<file path="config.mk">
export PLATFORM = ihp-sg13g2
export DESIGN_NAME = dqam_symbol_mapper
export DESIGN_NICKNAME = d
export VERILOG_FILES = /design/src/rtl/dqam_pkg.sv /design/src/rtl/pam_gray_axis.sv /design/src/rtl/dqam_symbol_mapper.sv
export SDC_FILE = /design/constraint.sdc
export NUM_CORES = 1
export LEC_CHECK = 0
export BUFFER_PORTS_ARGS = -buffer_cell sg13g2_buf_2
export CAP_MARGIN = 20
export CELL_PAD_IN_SITES_DETAIL_PLACEMENT = 1
export CELL_PAD_IN_SITES_GLOBAL_PLACEMENT = 2
export CORE_MARGIN = 25
export CORE_UTILIZATION = 28
export CTS_CLUSTER_DIAMETER = 60
export DETAILED_ROUTE_END_ITERATION = 8
export GPL_ROUTABILITY_DRIVEN = 0
export PLACE_DENSITY = 0.83
export SYNTH_ARGS = -nofsm -noshare
export SYNTH_HDL_FRONTEND = slang
export SYNTH_SLANG_ARGS = --single-unit
</file>
<file path="constraint.sdc">
create_clock -name CLK -period 1 [get_ports CLK]
set_clock_uncertainty 0.15 [all_clocks]
set_input_delay 0.05 -clock CLK [delete_from_list [all_inputs] [get_ports CLK]]
set_output_delay 0.05 -clock CLK [all_outputs]
set_load 0.005 [all_outputs]
</file>
<file path="src/rtl/dqam_pkg.sv">
// Shared types, quadrant constants and Gray helpers for the square-QAM symbol mapper.
package dqam_pkg;

    localparam int MAX_BITS_PER_AXIS = 4;

    typedef logic [1:0] quad_t;

    localparam quad_t QUAD_PP = 2'd0;
    localparam quad_t QUAD_NP = 2'd1;
    localparam quad_t QUAD_NN = 2'd2;
    localparam quad_t QUAD_PN = 2'd3;

    // Indexed by {Isign, Qsign}: 00->+0, 01->+1, 10->+3, 11->+2
    localparam quad_t GRAY_INC [4] = '{2'd0, 2'd1, 2'd3, 2'd2};

    function automatic logic [MAX_BITS_PER_AXIS-1:0] gray2bin(
        input logic [MAX_BITS_PER_AXIS-1:0] g
    );
        logic [MAX_BITS_PER_AXIS-1:0] b;
        b[MAX_BITS_PER_AXIS-1] = g[MAX_BITS_PER_AXIS-1];
        for (int k = MAX_BITS_PER_AXIS-2; k >= 0; k--) begin
            b[k] = b[k+1] ^ g[k];
        end
        return b;
    endfunction

endpackage

</file>
<file path="src/rtl/pam_gray_axis.sv">
// One PAM axis: Gray magnitude plus sign to an odd signed level (2b+1), combinational.
module pam_gray_axis
    import dqam_pkg::*;
#(
    parameter int OUT_W = 3
) (
    input  logic                         neg_i,
    input  logic [MAX_BITS_PER_AXIS-1:0] gray_i,
    output logic signed [OUT_W-1:0]      level_o
);

    logic [MAX_BITS_PER_AXIS:0] odd;
    logic [OUT_W-1:0]           mag;

    assign odd     = {gray2bin(gray_i), 1'b1};
    assign mag     = OUT_W'(odd);
    assign level_o = neg_i ? OUT_W'(-mag) : mag;

endmodule

</file>
<file path="src/rtl/dqam_symbol_mapper.sv">
// Serial-bit to square-QAM I/Q symbol mapper with optional differential quadrant coding.
// Optional delivered-symbol counter is built when DQAM_SYM_COUNT_EN is defined.
module dqam_symbol_mapper
    import dqam_pkg::*;
#(
    parameter int BITS_PER_AXIS = 2,
    parameter int OUT_W         = 3
) (
    input  logic                    CLK,
    input  logic                    RST_N,
    input  logic                    bit_in,
    input  logic                    bit_valid,
    output logic                    bit_ready,
    input  logic                    diff_en,
    input  logic                    sym_clr,
    output logic signed [OUT_W-1:0] sym_i,
    output logic signed [OUT_W-1:0] sym_q,
    output logic                    sym_valid,
    input  logic                    sym_ready,
    output logic [15:0]             sym_count
);

    localparam int SYM_BITS = 2 * BITS_PER_AXIS;
    localparam int CNT_W    = 3;
    localparam logic [CNT_W-1:0] LAST = CNT_W'(SYM_BITS - 1);
    localparam logic [MAX_BITS_PER_AXIS-1:0] GMASK =
        MAX_BITS_PER_AXIS'((1 << (BITS_PER_AXIS - 1)) - 1);

    logic [CNT_W-1:0]    count_q, count_d;
    logic [SYM_BITS-2:0] shift_q, shift_d;
    quad_t               quad_q, quad_d;
    logic signed [OUT_W-1:0] sym_i_q, sym_i_d, sym_q_q, sym_q_d;
    logic                sym_valid_q, sym_valid_d;

    logic                last, accept, complete;
    logic [SYM_BITS-1:0] word;
    logic                i_sign, q_sign, i_neg, q_neg;
    quad_t               quad_abs, quad_new;
    logic [MAX_BITS_PER_AXIS-1:0] i_gray, q_gray;
    logic signed [OUT_W-1:0] lvl_i, lvl_q;

    always_comb begin
        last      = (count_q == LAST);
        bit_ready = !sym_clr && (!last || !sym_valid_q || sym_ready);
        accept    = bit_valid && bit_ready;
        complete  = accept && last;
        word      = {shift_q, bit_in};
        i_sign    = word[SYM_BITS-1];
        q_sign    = word[BITS_PER_AXIS-1];
        i_gray    = MAX_BITS_PER_AXIS'(word[SYM_BITS-1 -: BITS_PER_AXIS]) & GMASK;
        q_gray    = MAX_BITS_PER_AXIS'(word[BITS_PER_AXIS-1:0]) & GMASK;
        case ({i_sign, q_sign})
            2'b00:   quad_abs = QUAD_PP;
            2'b10:   quad_abs = QUAD_NP;
            2'b11:   quad_abs = QUAD_NN;
            default: quad_abs = QUAD_PN;
        endcase
        quad_new = diff_en ? quad_t'(quad_q + GRAY_INC[{i_sign, q_sign}]) : quad_abs;
        i_neg    = (quad_new == QUAD_NP) || (quad_new == QUAD_NN);
        q_neg    = (quad_new == QUAD_NN) || (quad_new == QUAD_PN);
    end

    pam_gray_axis #(.OUT_W(OUT_W)) u_axis_i (.neg_i(i_neg), .gray_i(i_gray), .level_o(lvl_i));
    pam_gray_axis #(.OUT_W(OUT_W)) u_axis_q (.neg_i(q_neg), .gray_i(q_gray), .level_o(lvl_q));

    always_comb begin
        count_d     = count_q;
        shift_d     = shift_q;
        quad_d      = quad_q;
        sym_i_d     = sym_i_q;
        sym_q_d     = sym_q_q;
        sym_valid_d = sym_valid_q;

        if (sym_clr) begin
            count_d = '0;
            shift_d = '0;
            quad_d  = QUAD_PP;
        end else if (accept) begin
            shift_d = word[SYM_BITS-2:0];
            count_d = last ? '0 : count_q + CNT_W'(1);
            if (last) quad_d = quad_new;
        end

        // A completing word reloads the output even while the old symbol is being handed off
        if (complete) begin
            sym_i_d     = lvl_i;
            sym_q_d     = lvl_q;
            sym_valid_d = 1'b1;
        end else if (sym_valid_q && sym_ready) begin
            sym_valid_d = 1'b0;
        end
    end

    always_ff @(posedge CLK or negedge RST_N) begin
        if (!RST_N) begin
            count_q     <= '0;
            shift_q     <= '0;
            quad_q      <= QUAD_PP;
            sym_i_q     <= '0;
            sym_q_q     <= '0;
            sym_valid_q <= 1'b0;
        end else begin
            count_q     <= count_d;
            shift_q     <= shift_d;
            quad_q      <= quad_d;
            sym_i_q     <= sym_i_d;
            sym_q_q     <= sym_q_d;
            sym_valid_q <= sym_valid_d;
        end
    end

    assign sym_i     = sym_i_q;
    assign sym_q     = sym_q_q;
    assign sym_valid = sym_valid_q;

`ifdef DQAM_SYM_COUNT_EN
    logic [15:0] sym_count_q;

    always_ff @(posedge CLK or negedge RST_N) begin
        if (!RST_N) begin
            sym_count_q <= '0;
        end else if (sym_valid_q && sym_ready) begin
            sym_count_q <= sym_count_q + 16'd1;
        end
    end

    assign sym_count = sym_count_q;
`else
    assign sym_count = '0;
`endif

endmodule

</file>
<file path="ihp-sg13g2_excerpts/config.mk">
# Some lines of ihp-sg13g2/config.mk
# A value set with ?= is a default, which the design's own settings replace.
export DONT_USE_CELLS += \
sg13g2_lgcp_1 \
sg13g2_sighold \
sg13g2_slgcp_1 \
sg13g2_dfrbp_2
export CORE_MARGIN ?= 17.5
export PLACE_DENSITY ?= 0.65
export MIN_ROUTING_LAYER    ?= Metal2
export MAX_ROUTING_LAYER    ?= Metal5
</file>
<file path="ihp-sg13g2_excerpts/tech.lef">
# Some lines of ihp-sg13g2/lef/sg13g2_tech.lef
LAYER Metal2
  TYPE ROUTING ;
  DIRECTION VERTICAL ;
  PITCH 0.48 ;
  WIDTH 0.20 ;
END Metal2
LAYER Metal3
  TYPE ROUTING ;
  DIRECTION HORIZONTAL ;
  PITCH 0.42 ;
  WIDTH 0.20 ;
END Metal3
LAYER Metal4
  TYPE ROUTING ;
  DIRECTION VERTICAL ;
  PITCH 0.48 ;
  WIDTH 0.20 ;
END Metal4
LAYER Metal5
  TYPE ROUTING ;
  DIRECTION HORIZONTAL ;
  PITCH 0.42 ;
  WIDTH 0.20 ;
END Metal5
# Some lines of ihp-sg13g2/lef/sg13g2_stdcell.lef
SITE CoreSite
  CLASS CORE ;
  SIZE 0.48 BY 3.78 ;
END CoreSite
</file>
<file path="ihp-sg13g2_excerpts/setRC.tcl">
# Some lines of ihp-sg13g2/setRC.tcl
# kohm/um and pF/um, for estimates until the routed wires are extracted.
set_layer_rc -layer Metal2 -resistance 2.53519E-03 -capacitance 1.69121E-04
set_layer_rc -layer Metal3 -resistance 1.54329E-03 -capacitance 1.82832E-04
set_layer_rc -layer Metal4 -resistance 6.31424E-04 -capacitance 1.66454E-04
set_layer_rc -layer Metal5 -resistance 6.84051E-04 -capacitance 8.57431E-05
set_wire_rc -signal -resistance 2.07259E-03 -capacitance 1.73072E-04
set_wire_rc -clock -resistance 2.48603E-03 -capacitance 1.44812E-04
</file>
<file path="ihp-sg13g2_excerpts/cells.lib">
/* Excerpt of the cell library that the flow read, with its values unchanged. It holds, for a
   selection of cell families, the type with the most total area after synthesis (run 1). It also
   covers part of the worst setup path after synthesis (run 1). Delay tables are given for some arcs
   of that path. Everything else is left out. */
/* ihp-sg13g2/lib/sg13g2_stdcell_typ_1p20V_25C.lib */
library (sg13g2_stdcell_typ_1p20V_25C) {
  delay_model : table_lookup;
  capacitive_load_unit (1,pf);
  leakage_power_unit : "1pW";
  time_unit : "1ns";
  voltage_unit : "1V";
  input_threshold_pct_fall : 50;
  input_threshold_pct_rise : 50;
  nom_temperature : 25;
  nom_voltage : 1.2;
  output_threshold_pct_fall : 50;
  output_threshold_pct_rise : 50;
  slew_lower_threshold_pct_fall : 20;
  slew_lower_threshold_pct_rise : 20;
  slew_upper_threshold_pct_fall : 80;
  slew_upper_threshold_pct_rise : 80;
  operating_conditions (sg13g2_stdcell_typ_1p20V_25C) {
    process : 1;
    temperature : 25;
    voltage : 1.2;
  }
  lu_table_template (TIMING_DELAY_7x7ds1) {
    variable_1 : input_net_transition;
    variable_2 : total_output_net_capacitance;
  }
  cell (sg13g2_a21oi_1) {
    area : 9.072;
    pin (Y) {
      direction : "output";
      function : "!((A1*A2)+B1)";
      timing () {
        related_pin : "A2";
        timing_sense : negative_unate;
        timing_type : combinational;
        cell_fall (TIMING_DELAY_7x7ds1) {
          index_1 ("0.0186, 0.0966, 0.174, 0.3294, 0.6408, 1.263, 2.5074");
          index_2 ("0.001, 0.0234, 0.039, 0.0648, 0.108, 0.18, 0.3");
          values ( \
            "0.0437264, 0.138243, 0.202253, 0.307777, 0.484323, 0.777835, 1.26719", \
            "0.0725252, 0.175583, 0.240124, 0.345771, 0.522307, 0.816419, 1.30523", \
            "0.0914559, 0.207923, 0.275062, 0.381905, 0.558629, 0.85247, 1.34211", \
            "0.117786, 0.261257, 0.336195, 0.449849, 0.629933, 0.924408, 1.41415", \
            "0.153592, 0.344823, 0.436272, 0.566693, 0.762833, 1.06775, 1.55973", \
            "0.200996, 0.46861, 0.587389, 0.752247, 0.983912, 1.32493, 1.84301", \
            "0.265774, 0.637842, 0.805929, 1.027, 1.32473, 1.73945, 2.33171" \
          );
        }
      }
    }
    pin (A1) {
      direction : "input";
      capacitance : 0.00301392;
      rise_capacitance : 0.00298592;
      fall_capacitance : 0.00304192;
    }
    pin (A2) {
      direction : "input";
      capacitance : 0.00304949;
      rise_capacitance : 0.00309582;
      fall_capacitance : 0.00300316;
    }
    pin (B1) {
      direction : "input";
      capacitance : 0.00287829;
      rise_capacitance : 0.0029488;
      fall_capacitance : 0.00280779;
    }
  }
  cell (sg13g2_buf_1) {
    area : 7.2576;
    cell_leakage_power : 110.317;
    pin (X) {
      direction : "output";
      function : "A";
    }
    pin (A) {
      direction : "input";
      capacitance : 0.00226339;
      rise_capacitance : 0.00229273;
      fall_capacitance : 0.00223405;
    }
  }
  cell (sg13g2_dfrbpq_1) {
    area : 48.9888;
    cell_leakage_power : 510.516;
    pin (Q) {
      direction : "output";
      function : "IQ";
      timing () {
        related_pin : "CLK";
        timing_sense : non_unate;
        timing_type : rising_edge;
        cell_fall (TIMING_DELAY_7x7ds1) {
          index_1 ("0.0186, 0.0966, 0.174, 0.3294, 0.6408, 1.263, 2.5074");
          index_2 ("0.001, 0.0234, 0.039, 0.0648, 0.108, 0.18, 0.3");
          values ( \
            "0.154285, 0.209118, 0.243731, 0.300859, 0.396453, 0.555453, 0.820278", \
            "0.191894, 0.246853, 0.281603, 0.338701, 0.434144, 0.593605, 0.857955", \
            "0.217177, 0.272107, 0.306819, 0.363899, 0.459339, 0.618299, 0.883161", \
            "0.253708, 0.308658, 0.343414, 0.400468, 0.495945, 0.654813, 0.919667", \
            "0.304544, 0.359502, 0.394272, 0.451322, 0.546755, 0.705678, 0.97054", \
            "0.373717, 0.428682, 0.463415, 0.520528, 0.615938, 0.774976, 1.03977", \
            "0.460282, 0.51517, 0.549932, 0.607023, 0.702482, 0.861511, 1.12629" \
          );
        }
      }
    }
    pin (CLK) {
      direction : "input";
      capacitance : 0.00276968;
      rise_capacitance : 0.00296935;
      fall_capacitance : 0.00253673;
    }
    pin (D) {
      direction : "input";
      capacitance : 0.00141962;
      rise_capacitance : 0.00140953;
      fall_capacitance : 0.00142972;
    }
    pin (RESET_B) {
      direction : "input";
      capacitance : 0.00508666;
      rise_capacitance : 0.00509659;
      fall_capacitance : 0.00507838;
    }
    ff (IQ,IQN) {
      clear : "RESET_B'";
      clocked_on : "CLK";
      next_state : "D";
    }
  }
  cell (sg13g2_mux2_1) {
    area : 18.144;
    cell_leakage_power : 246.339;
    pin (X) {
      direction : "output";
      function : "(!S*A0)+(S*A1)";
    }
    pin (A0) {
      direction : "input";
      capacitance : 0.00278055;
      rise_capacitance : 0.00282301;
      fall_capacitance : 0.00273808;
    }
    pin (A1) {
      direction : "input";
      capacitance : 0.00288461;
      rise_capacitance : 0.0029269;
      fall_capacitance : 0.00284232;
    }
    pin (S) {
      direction : "input";
      capacitance : 0.00505031;
      rise_capacitance : 0.00509659;
      fall_capacitance : 0.00500403;
    }
  }
}
</file>
# Use of the excerpt's cells after synthesis (run 1)
# synth_cells_by_type
cell,count,total_area_um2
dfrbpq_1,14,685.8
buf_1,17,123.4
mux2_1,5,90.7
a21oi_1,6,54.4
types not in the excerpt (25),53,522.5
total,95,1476.9

# Slew, load and delay along the worst setup path after synthesis (run 1)
# OpenSTA, ideal clock, no wires.
# synth_launch
path_type,flip-flop to flip-flop
launch_clock_arrival_ns,0.0000
# synth_arcs
cell,arc,edge_in_out,input_transition_ns,fanout,load_cap_pF,cell_delay_ns
dfrbpq_1,CLK -> Q,rise -> fall,0.0000,7,0.0191,0.1896
nor2b_1,B_N -> Y,fall -> fall,0.0664,2,0.0054,0.0901
a21o_1,B1 -> X,fall -> fall,0.0351,1,0.0030,0.1026
a221oi_1,A2 -> Y,fall -> rise,0.0276,2,0.0080,0.1849
xnor2_1,B -> Y,rise -> rise,0.1690,1,0.0031,0.1268
a21oi_1,A2 -> Y,rise -> fall,0.0811,1,0.0014,0.0687
# synth_capture
arrival_time_ns,0.7627
t_required_ns,0.7250
slack_ns,-0.0377

==> impl.org, run 1 <==
** Floorplanning
- The die is 123 um tall.
- I/O pins :: 31
- Area of the core :: 0.00490 sq mm
- Number of tap cells added at floorplan :: 0
- For this configuration, the core starts out at a cell density of 30.1%.
- The die covers 0.0150 sq mm.
- Site Rows :: 18
- The floorplan step set the die width to 123 um.

** Clock tree
- CTS clock-pin slew for the worst setup and hold paths :: 0.05 ns
- Maximum buffer depth of the clock tree :: 2
- TritonCTS built the clock tree.
- The tree built by TritonCTS fans out to 14 sinks.
- Insertion delay of the later-clocked pin in the worst-skew pair :: 0.18 ns
- The tree is rooted in a sg13g2_buf_4.
- H-tree depth :: 1
- The number of hold buffers added after CTS was 5.
- Inserted Clock Buffers :: 3

** Placed design
- Placement Cell Area :: 0.00174 sq mm
- Number of placed instances, taps included :: 125
- During placement, the flow inserted port buffers numbering 14.
- Final HPWL DP :: 2670 um

** Global routing
- Entering global routing, the biggest net connects 9 pins.
- The number of antenna violations at the first check in global routing is 0.
- GRT Residual Overflow :: 0
- The first global-routing pass estimated 5300 um of wire.
- Vias in the first global route :: 787
- Across every metal layer, demand over resource in global routing totals 3.13%.

** Yosys
- For this run, the number of Yosys warnings is 1.
- Prevailing post-synth register cell :: sg13g2_dfrbpq_1
- Most area-consuming cells after synthesis :: sg13g2_dfrbpq_1, sg13g2_buf_1, sg13g2_mux2_1, sg13g2_nor2_1, sg13g2_a21oi_1
- Of the post-synthesis cell area, the dominant cell type holds 46.4%.
- Fraction of the mapped netlist area in compound gates :: 9.46%
- Multiplexer cells account for 6.14% of the synthesized area.
- The synthesized netlist contains 29 unique library cells.
- Syn_area_per_cell :: 15.5 sq um
- The synthesized netlist devotes 4.91% of its cell area to XOR and XNOR gates.
- Area fraction in and, or, nand and nor cells after synthesis :: 19.4%
- Instance count of the mapped netlist :: 95
- By area, the combinational part of the netlist is dominated by simple AND/OR/NAND/NOR gates.
- Share of synthesized area occupied by flip-flops and latches :: 46.4%
- After synthesis the cells add up to 0.00148 sq mm.
- Leading area contributor after synthesis :: sg13g2_dfrbpq_1
- Flop and latch count out of synthesis :: 14

** Detailed routing
- Number of DRC violations after detailed-routing iteration 0 :: 21
- Using the TritonRoute via totals, the vias-per-cell ratio works out to 5.03.
- Summed over all layers, the routed wires come to 3410 um.
- In this run the remaining antenna-violating nets after routing total 0.
- Total via count in the routed design :: 704
- Pre-antenna DRT Iters :: 4
- DRC viols :: 0
- Dividing the detail-routed wire length by the instance count gives 24.4 um.

** STA
- The routed design could run at a clock period as short as 1.12 ns.
- Setup tns final :: -0.697 ns
- Worst-case hold slack :: -0.0275 ns
- Worst slew margin relative to its limit :: 91.0%
- Setup repair after global routing could not meet its margin everywhere.
- Pins over their fanout limit :: 0
- Fmax :: 896 MHz
- At the pin with the least slew margin, the transition time is 0.226 ns.
- The final number of max-transition violations came to 0.
- Smallest setup slack after layout :: -0.117 ns
- Crit share post-route :: 112%
- The final hold violation count came to 1.
- Number of failing setup endpoints in the final timing report :: 12

** Critical path
- Data on the critical path is required at its endpoint by 0.91 ns.
- STA classifies the critical path endpoint as a flop.
- The worst setup path is launched from a flop.
- Arrival time of data at the critical path endpoint :: 1.03 ns
- Worst-path fanout max :: 6
- The critical path in this run is classified as reg2reg.

** Finish
- The repair_antennas step left the layout with diodes totalling 0.
- Number of cells in the finished layout apart from fillers :: 140
- The net count of the finished layout is 148.
- Of the cells placed in the final design, the portion with a size suffix greater than 1 is 29.3%.
- From synthesis to final layout, the design area changed by 32.6%.
- After routing the design area is 0.00196 sq mm.

** Job
- The tool flagged a number of max-cap violations equal to 0.

** Power
- The worst-case IR drop observed on VDD is 3.72 mV.
- Static Leak :: 179 nW
- Power per cell area :: 661 mW/mm^2

** Outcome
- The flow ran to the end, but the final reports show violations.
- Violations in the final reports :: negative hold slack, negative setup slack

** Worst hold path
- Class of the tightest hold or removal check :: in2reg
-- synthesized netlist by cell type, types with 3 or more instances --
cell type and number:
sg13g2_buf_1 17, sg13g2_a21oi_1 6, sg13g2_inv_1 7, sg13g2_mux2_1 5, sg13g2_nor2b_1 4, sg13g2_dfrbpq_1 14, sg13g2_nor2_1 11, sg13g2_xnor2_1 3
-- through the flow --
stage	setup slack, ns	utilization [%]	power [W]
after floorplan	-0.0197	-	0.000963
final	-0.117	40.0	0.00129
after detailed placement	-0.106	35.4	0.00105
after CTS	-0.115	39.4	0.00130
after global routing	-0.176	40.0	0.00135
after global placement	-0.0818	35.4	0.00104
-- repair_timing --
action	CTS	global route
resized for setup	9	3
pin swaps	1	4
endpoints found under the hold margin	11	1
endpoints found under the setup margin	12	13
setup buffers	3	3
-- critical path, cell delays in order, from the launching register on --
cell	delay, ns
sg13g2_dfrbpq_2	0.21
sg13g2_nor2b_2	0.09
sg13g2_a21o_1	0.11
sg13g2_a221oi_1	0.22
sg13g2_xnor2_1	0.15
sg13g2_a21oi_1	0.08
-- report_power, final --
part           switching [W]  internal, W  total, W
clock               0.000116     0.000122  0.000238
sequential         0.0000227     0.000838  0.000861
combinational      0.0000933     0.000101  0.000194
-- per-layer routing --
layer	GRT usage, %	vias up	wire (um)	share of wire (%)
Metal1	-	380	-	-
Metal2	8.83	318	2050	60
Metal3	4.23	6	1340	39
Metal4	0	0	21	0.62
Metal5	0	-	0	0
-- final cells by class --
type,count,area [sq um]
Multi-Input combinational cell,53,630
Tie cell,16,116
Fill cell,372,2940
Inverter,7,38.1
Timing Repair Buffer,46,430
Sequential cell,14,693
Clock buffer,4,50.8
-- registers in the layout, indices dropped and copies added, names as in the netlist --
register and flops:
sym_valid 1, sym_i 3, shift_q 3, quad_q 2, sym_q 2, count_q 3
-- worst paths after layout --
kind,endpoint,from,slack (ns),depth (start not counted)
min in group asynchronous,shift_q[2],RST_N,0.34,2
max in group asynchronous,shift_q[1],RST_N,0.16,3
max,sym_i[1],quad_q[0],-0.12,5
min,sym_valid,sym_ready,-0.03,3
max reg2reg,sym_i[1],quad_q[0],-0.12,5
min reg2reg,sym_q[1],sym_q[1],0.16,2
-- kinds of logic (layout without fill, tap and decap cells) --
logic type / count (synthesis) / count (layout)
other: 1 / 16
flip-flops: 14 / 14
AO/OA/AOI/OAI: 13 / 13
AND/OR/NAND/NOR: 30 / 30
buffers and inverters: 27 / 57
multiplexers: 5 / 5
XOR/XNOR: 5 / 5
-- placed cells by master (no fill, tap or decap), types with 2 or more instances in the layout --
cell type             synthesis  final
sg13g2_buf_1                 17     22
sg13g2_buf_2                  2     19
sg13g2_tielo                  1     16
sg13g2_nor2_1                11     10
sg13g2_dfrbpq_1              14     10
sg13g2_inv_1                  7      7
sg13g2_mux2_1                 5      5
sg13g2_dlygate4sd3_1          0      5
sg13g2_a21oi_2                1      4
sg13g2_dfrbpq_2               0      4
sg13g2_nor2b_2                2      3
sg13g2_xnor2_1                3      3
sg13g2_nor2b_1                4      3
sg13g2_a21oi_1                6      3
sg13g2_buf_4                  1      3
sg13g2_nor4_2                 1      2
sg13g2_xor2_1                 2      2
sg13g2_a221oi_1               2      2
sg13g2_o21ai_1                2      2
(Power assumes the default switching activity.)
==> inputs of run 2 (changes only) <==
RECOVER_POWER = 25   (was not set)
==> impl.org, run 2 (synthesis results as in run 1) <==
** Critical path
- The critical path launch point type is a flop (unchanged).
- The cell at the slowest stage of the critical path is sg13g2_a221oi_1 (unchanged).
- Worst reg2reg setup slack :: -0.12 ns (about the same)
- The number of cells traversed by the worst register-to-register path came to 5 (unchanged).
- R2R Path End :: sym_i[1] (unchanged)
- The worst path arrival time was 1.03 ns (about the same).
- Cell Chain, Critical Path :: nor2b_2 -> a21o_1 -> a221oi_1 -> xnor2_1 -> a21oi_1 (unchanged)
- Worst-path fanout max :: 6 (unchanged)
- CP endpoint kind :: flop (unchanged)
- Largest stage delay, worst path :: 0.22 ns (about the same)
- WS Path Type :: reg2reg (unchanged)
- Req. time, crit path :: 0.91 ns (about the same)
- Launching point of the worst reg2reg path :: quad_q[0] (unchanged)

** Detailed routing
- The detailed-routing wirelength on Metal2 is 2050 um (about the same).
- The Metal3 wire length is 1350 um (was 1340 um).
- The number of violations reported at the end of detailed-routing iteration 0 came to 40 (was 21).
- Detail Route Metal4 WL :: 20 um (was 21 um)
- The highest metal layer with signal wires was Metal4 (unchanged).
- The average wire length per cell after detail routing is 24.4 um (about the same).
- The via total after detailed routing came to 701 (was 704).
- The ratio of routed vias to standard cells came to 5.01 (was 5.03).
- Detail Route Antenna Nets :: 0 (unchanged)
- DRC viols :: 0 (unchanged)
- Aggregate routed wire length :: 3420 um (was 3410 um)
- The number of iterations in the first detailed-routing pass is 4 (unchanged).

** Clock tree
- The quantity of hold-fixing buffers added after cts was 5 (unchanged).
- The number of buffers inserted during clock tree synthesis was 3 (unchanged).
- Clk sinks :: 14 (unchanged)
- H-tree depth :: 1 (unchanged)
- The maximum clock path buffer count came to 2 (unchanged).
- Clock tree from TritonCTS :: built (unchanged)
- The clock edge transition at the registers on the reported setup and hold paths came to 0.05 ns (about the same).
- Insertion delay of the later-clocked pin in the worst-skew pair :: 0.18 ns (about the same)
- The clock root buffer master is sg13g2_buf_4 (unchanged).

** Global routing
- Wire length of the first global-routing pass :: 5300 um (unchanged)
- Maximum number of pins on one net before global-route repair :: 9 (unchanged)
- GRT Resource Usage Total :: 3.13% (unchanged)
- The number of antenna violations at the first check in global routing was 0 (unchanged).
- The total global routing overflow came to 0 (unchanged).
- Vias in the first global route :: 787 (unchanged)

** Worst hold path
- The endpoint with the worst hold slack was sym_valid (unchanged).
- Worst Hold Launch :: sym_ready (unchanged)
- Class of the tightest hold or removal check :: in2reg (unchanged)
- The worst hold path stage count is 3 (unchanged).

** Floorplanning
- The well tap count came to 0 (unchanged).
- Die area :: 0.0150 sq mm (unchanged)
- The number of cell rows is 18 (unchanged).
- The initial standard-cell utilization of the core was 30.1% (unchanged).
- The die outline width came to 123 um (unchanged).
- The vertical die dimension came to 123 um (unchanged).
- I/O pins :: 31 (unchanged)
- The area of the core region came to 0.00490 sq mm (unchanged).

** Finish
- Leading cell type in the layout, fill and taps excluded :: sg13g2_buf_1 (unchanged)
- Final net count :: 148 (unchanged)
- The synthesis-to-layout area growth came to 32.4% (was 32.6%).
- Commonest cells after routing, fill and taps aside: sg13g2_buf_1, sg13g2_buf_2, sg13g2_tielo (unchanged).
- Ratio of cells with drive above 1 in the final layout :: 28.6% (was 29.3%)
- The post-route non-filler standard cell count is 140 (unchanged).
- Inserted Diodes :: 0 (unchanged)
- Fin util :: 39.9% (was 40.0%)
- The number of fill cells was 372 (unchanged).

** STA
- The headroom to the max-slew limit came to 90.8% (was 91.0%).
- Pins over their fanout limit :: 0 (unchanged)
- Crit share post-route :: 112% (about the same)
- The final number of max-transition violations was 0 (unchanged).
- The final worst setup slack came to -0.115 ns (was -0.117 ns).
- The smallest hold slack was -0.0264 ns (was -0.0275 ns).
- Final critical-path required period :: 1.12 ns (about the same)
- RSZ-0062 raised after global routing :: true (unchanged)
- The maximum operating frequency was 897 MHz (was 896 MHz).
- The count of endpoints failing setup in the final report was 12 (unchanged).
- Number of failing hold endpoints at the final stage :: 1 (unchanged)
- Setup tns final :: -0.699 ns (was -0.697 ns)
- Slew at the pin closest to its max-slew limit :: 0.231 ns (was 0.226 ns)

** Placed design
- Final HPWL DP :: 2670 um (unchanged)
- The number of instances in the placed design came to 125 (unchanged).
- The count of port buffers added during placement came to 14 (unchanged).

** Power
- The switching portion of total power is 17.9% (was 18.0%).
- Internal portion of total power :: 0.00106 W (about the same)
- The total chip power came to 0.00129 W (about the same).
- Clock Power Share :: 18.4% (about the same)
- Worst ir drop on vdd :: 3.71 mV (was 3.72 mV)
- Sequential group share of total power :: 66.7% (was 66.6%)
- Static Leak :: 179 nW (about the same)
- Power per cell area :: 660 mW/mm^2 (was 661 mW/mm^2)
- Sw power :: 0.000231 W (was 0.000232 W)
- Combinational cell fraction of total power :: 15.0% (about the same)

** Outcome
- Violations in the final reports :: negative hold slack, negative setup slack (unchanged)
- Result of the run :: complete, but fails checks (unchanged)

** Job
- Maxcap violations :: 0 (unchanged)
run 2: changes by cell type in the layout (fill, tap and decap cells not counted):
cell | previous run | this run
sg13g2_buf_1 | 22 | 23
sg13g2_buf_2 | 19 | 18
run 2: power groups by stage:
stage	Clock [W]	Sequential, W	Combinational (W)
floorplan	0	0.000871	0.0000926
global placement	0	0.000869	0.000171
detailed placement	0	0.000872	0.000175
CTS	0.000245	0.000861	0.000194
global route	0.000267	0.000865	0.000220
finish	0.000237	0.000861	0.000194
run 2: layer usage:
| layer | global-route usage (%) | up-vias |
|---|---|---|
| Metal5 | 0 | - |
| Metal1 | - | 381 |
| Metal3 | 4.23 | 6 |
| Metal2 | 8.83 | 314 |
| Metal4 | 0 | 0 |
run 2: critical path, delay by kind of cell, from the launching register on:
kind | cells | cell delay, ns
flip-flops | 1 | 0.21
XOR/XNOR | 1 | 0.15
AND/OR/NAND/NOR | 1 | 0.09
AO/OA/AOI/OAI | 3 | 0.41
run 2: final cells by class:
class                      instances  area, sq um  share of cell area, %
clock buffer                       4         50.8                   2.60
inverter                           7         38.1                   1.95
multi-input combinational         53          630                   32.2
sequential                        14          693                   35.4
tie                               16          116                   5.94
timing repair buffer              46          428                   21.9
run 2: per-stage QoR:
step                      setup slack (ns)  cell area (sq um)
final                               -0.115               1960
after global routing                -0.176               1960
after CTS                           -0.115               1930
after detailed placement            -0.106               1740
after global placement             -0.0818               1740
after floorplan                    -0.0197               1590
run 2: worst max path at each step:
stage / depth (start not counted) / end / from / slack (ns)
after floorplan: 6 / shift_q[1] / sym_valid / -0.02
after global routing: 5 / sym_i[1] / quad_q[0] / -0.18
after detailed placement: 5 / sym_i[1] / quad_q[0] / -0.11
after CTS: 5 / sym_i[1] / quad_q[0] / -0.11
after global placement: 5 / sym_i[1] / quad_q[0] / -0.08
final: 5 / sym_i[1] / quad_q[0] / -0.12
run 2: timing repair:
item	in CTS	in global routing
resized for setup	9	3
setup endpoints to repair	12	13
setup buffers	3	3
pin swaps	1	4
hold endpoints to repair	11	1
==> inputs of run 3 (changes only) <==
SETUP_SLACK_MARGIN = 0.3   (was not set)
==> impl.org, run 3 (synthesis results as in run 1) <==
** Outcome
- Result of the run :: complete, but fails checks (unchanged)
- Violations in the final reports: negative hold slack, negative setup slack (unchanged).

** Floorplanning
- The number of cell rows was 18 (unchanged).
- The die outline area is 0.0150 sq mm (unchanged).
- The initial standard-cell utilization of the core came to 30.1% (unchanged).
- Width of the die :: 123 um (unchanged)
- The area of the core region is 0.00490 sq mm (unchanged).
- Number of tap cells added at floorplan :: 0 (unchanged)
- The vertical die dimension came to 123 um (unchanged).
- I/O pins :: 31 (unchanged)

** Finish
- The most common library cell in the layout ignoring fill and taps is sg13g2_buf_1 (unchanged).
- The number of fill cells was 369 (was 372).
- Area occupied by multi-input gates :: 639 sq um (was 630 sq um)
- The synthesis-to-layout area growth is 30.6% (was 32.4%).
- Fin util :: 39.4% (was 39.9%)
- Number of cells in the finished layout apart from fillers :: 138 (was 140)
- Inserted Diodes :: 0 (unchanged)
- The final net count is 146 (was 148).
- Register area :: 699 sq um (was 693 sq um)
- Ratio of cells with drive above 1 in the final layout :: 34.1% (was 28.6%)
- Commonest cells after routing, fill and taps aside: sg13g2_buf_1, sg13g2_buf_2, sg13g2_tielo (unchanged).
- Design area :: 0.00193 sq mm (was 0.00196 sq mm)

** STA
- The count of endpoints failing setup in the final report was 11 (was 12).
- The final number of max-transition violations is 0 (unchanged).
- Worst-case hold slack :: -0.0727 ns (was -0.0264 ns)
- RSZ-0062 raised after global routing :: true (unchanged)
- The time the final worst path needs with I/O delays and setup came to 1.10 ns (was 1.12 ns).
- The maximum operating frequency was 912 MHz (was 897 MHz).
- The final period utilization was 110% (was 112%).
- The final worst setup slack came to -0.0970 ns (was -0.115 ns).
- The final hold violation count was 3 (was 1).
- Pins over their fanout limit :: 0 (unchanged)
- The actual slew at the worst max-slew pin is 0.200 ns (was 0.231 ns).
- The headroom to the max-slew limit is 92.0% (was 90.8%).

** Critical path
- Startpoint types :: flop (unchanged)
- Number of buffer and inverter instances along the worst setup path :: 0 (unchanged)
- Cell Chain, Critical Path :: nor2b_2 -> a21o_1 -> a221oi_1 -> xnor2_1 -> a21oi_1 (unchanged)
- The critical path capture point type was a flop (unchanged).
- The cell at the slowest stage of the critical path is sg13g2_dfrbpq_2 (was sg13g2_a221oi_1).
- The cell class contributing the biggest share of worst-path delay is compound AO/OA/AOI/OAI gates (unchanged).
- WS Path Type :: reg2reg (unchanged)
- The worst path arrival time came to 1.00 ns (was 1.03 ns).
- The worst-path maximum fanout is 7 (was 6).
- The data required time at the worst endpoint was 0.91 ns (about the same).
- The maximum single-stage delay on the critical path came to 0.22 ns (about the same).

** Global routing
- Vias in the first global route :: 774 (was 787)
- The total global routing overflow was 0 (unchanged).
- Antenna violations before repair :: 0 (unchanged)
- Wire length of the first global-routing pass :: 5240 um (was 5300 um)
- Maximum number of pins on one net before global-route repair :: 9 (unchanged)
- The total global-route track usage is 3.09% (was 3.13%).

** Detailed routing
- The total wire length after detailed routing was 3530 um (was 3420 um).
- The ratio of routed vias to standard cells was 5.09 (was 5.01).
- Number of DRC violations after detailed-routing iteration 0 :: 55 (was 40)
- Total via count in the routed design :: 702 (was 701)
- Detail Route Antenna Nets :: 0 (unchanged)
- The number of iterations in the first detailed-routing pass came to 4 (unchanged).
- DRC viols :: 0 (unchanged)
- Detail Route Metal4 WL :: 7 um (was 20 um)
- Highest metal layer with signal wires :: Metal4 (unchanged)
- The Metal3 wire length came to 1400 um (was 1350 um).
- Metal2 layer wirelength in the final routing :: 2120 um (was 2050 um)
- The average wire length per cell after detail routing was 25.6 um (was 24.4 um).

** Clock tree
- The clock latency of the later-clocked register in the worst-skew pair is 0.18 ns (about the same).
- Inserted Clock Buffers :: 3 (unchanged)
- Clock tree from TritonCTS :: built (unchanged)
- The clock root buffer master is sg13g2_buf_4 (unchanged).
- The maximum level of the CTS H-tree was 1 (unchanged).
- The maximum clock path buffer count came to 2 (unchanged).
- CTS clock-pin slew for the worst setup and hold paths :: 0.05 ns (about the same)
- Clk sinks :: 14 (unchanged)
- The quantity of hold-fixing buffers added after cts was 1 (was 5).

** Placed design
- Number of placed instances, taps included :: 122 (was 125)
- The post-place setup slack is -0.0929 ns (was -0.106 ns).
- The standard cell area after detailed placement came to 0.00172 sq mm (was 0.00174 sq mm).
- The half-perimeter wire length after placement was 2680 um (was 2670 um).
- Number of input and output port buffers inserted :: 14 (unchanged)

** Worst hold path
- The class of the worst hold path is in2reg (unchanged).

** Power
- The largest voltage drop on the vdd net is 5.01 mV (was 3.71 mV).
- Power per cell area :: 677 mW/mm^2 (was 660 mW/mm^2)
- The leakage power figure came to 181 nW (was 179 nW).

** Job
- The reported max-cap violation count was 0 (unchanged).
[run 3: cell count changes in the layout (fill, tap and decap cells not counted), sizes merged]
cell,change
dlygate4sd3,-4
buf,+2
[run 3: report_power, final]
| part | internal [W] | switching (W) | total, W |
|---|---|---|---|
| registers | 0.000842 | 0.0000272 | 0.000869 |
| clock network | 0.000122 | 0.000119 | 0.000242 |
| logic | 0.000101 | 0.0000938 | 0.000195 |
[run 3: per-stage QoR]
| step | hold slack [ns] | setup TNS [ns] | power (W) |
|---|---|---|---|
| after floorplan | -0.0282 | -0.0993 | 0.000968 |
| after global placement | 0.0730 | -0.312 | 0.00105 |
| after detailed placement | 0.0795 | -0.479 | 0.00105 |
| after CTS | -0.0742 | -0.504 | 0.00130 |
| after global routing | -0.0632 | -1.50 | 0.00136 |
| final | -0.0727 | -0.545 | 0.00131 |
[run 3: final timing paths]
kind / start / endpoint / slack (ns) / depth (start not counted)
max: quad_q[0] / sym_i[1] / -0.1 / 5
min: bit_in / shift_q[0] / -0.07 / 2
max reg2reg: quad_q[0] / sym_i[1] / -0.1 / 5
min reg2reg: sym_q[2] / sym_q[2] / 0.16 / 2
max in group asynchronous: RST_N / sym_q[1] / 0.46 / 2
min in group asynchronous: RST_N / count_q[0] / 0.05 / 1
[run 3: timing repair]
| item | in CTS | in global routing |
|---|---|---|
| gates cloned | 0 | 0 |
| gates resized for setup | 4 | 11 |
| hold endpoints to repair | 10 | 9 |
| endpoints found under the setup margin | 15 | 19 |
| setup buffers | 3 | 8 |
| pin swaps | 7 | 10 |
[run 3: metal layers]
metal   vias up  global-route usage (%)
Metal2      322                    8.35
Metal1      378                       -
Metal4        0                       0
Metal5        -                       0
Metal3        2                    4.46
[run 3: final cells by class]
| type | instances | share of cell area [%] |
|---|---|---|
| Inverter | 7 | 1.98 |
| Tie cell | 16 | 6.02 |
| Timing Repair Buffer | 44 | 20.0 |
| Multi-Input combinational cell | 53 | 33.1 |
| Clock buffer | 4 | 2.63 |
| Sequential cell | 14 | 36.2 |
[run 3: worst reg2reg max path, stage by stage, from the launching register on]
cell and delay, ns:
sg13g2_dfrbpq_2 0.22, sg13g2_nor2b_2 0.10, sg13g2_a21o_1 0.10, sg13g2_a221oi_1 0.20
sg13g2_xnor2_1 0.13, sg13g2_a21oi_1 0.08
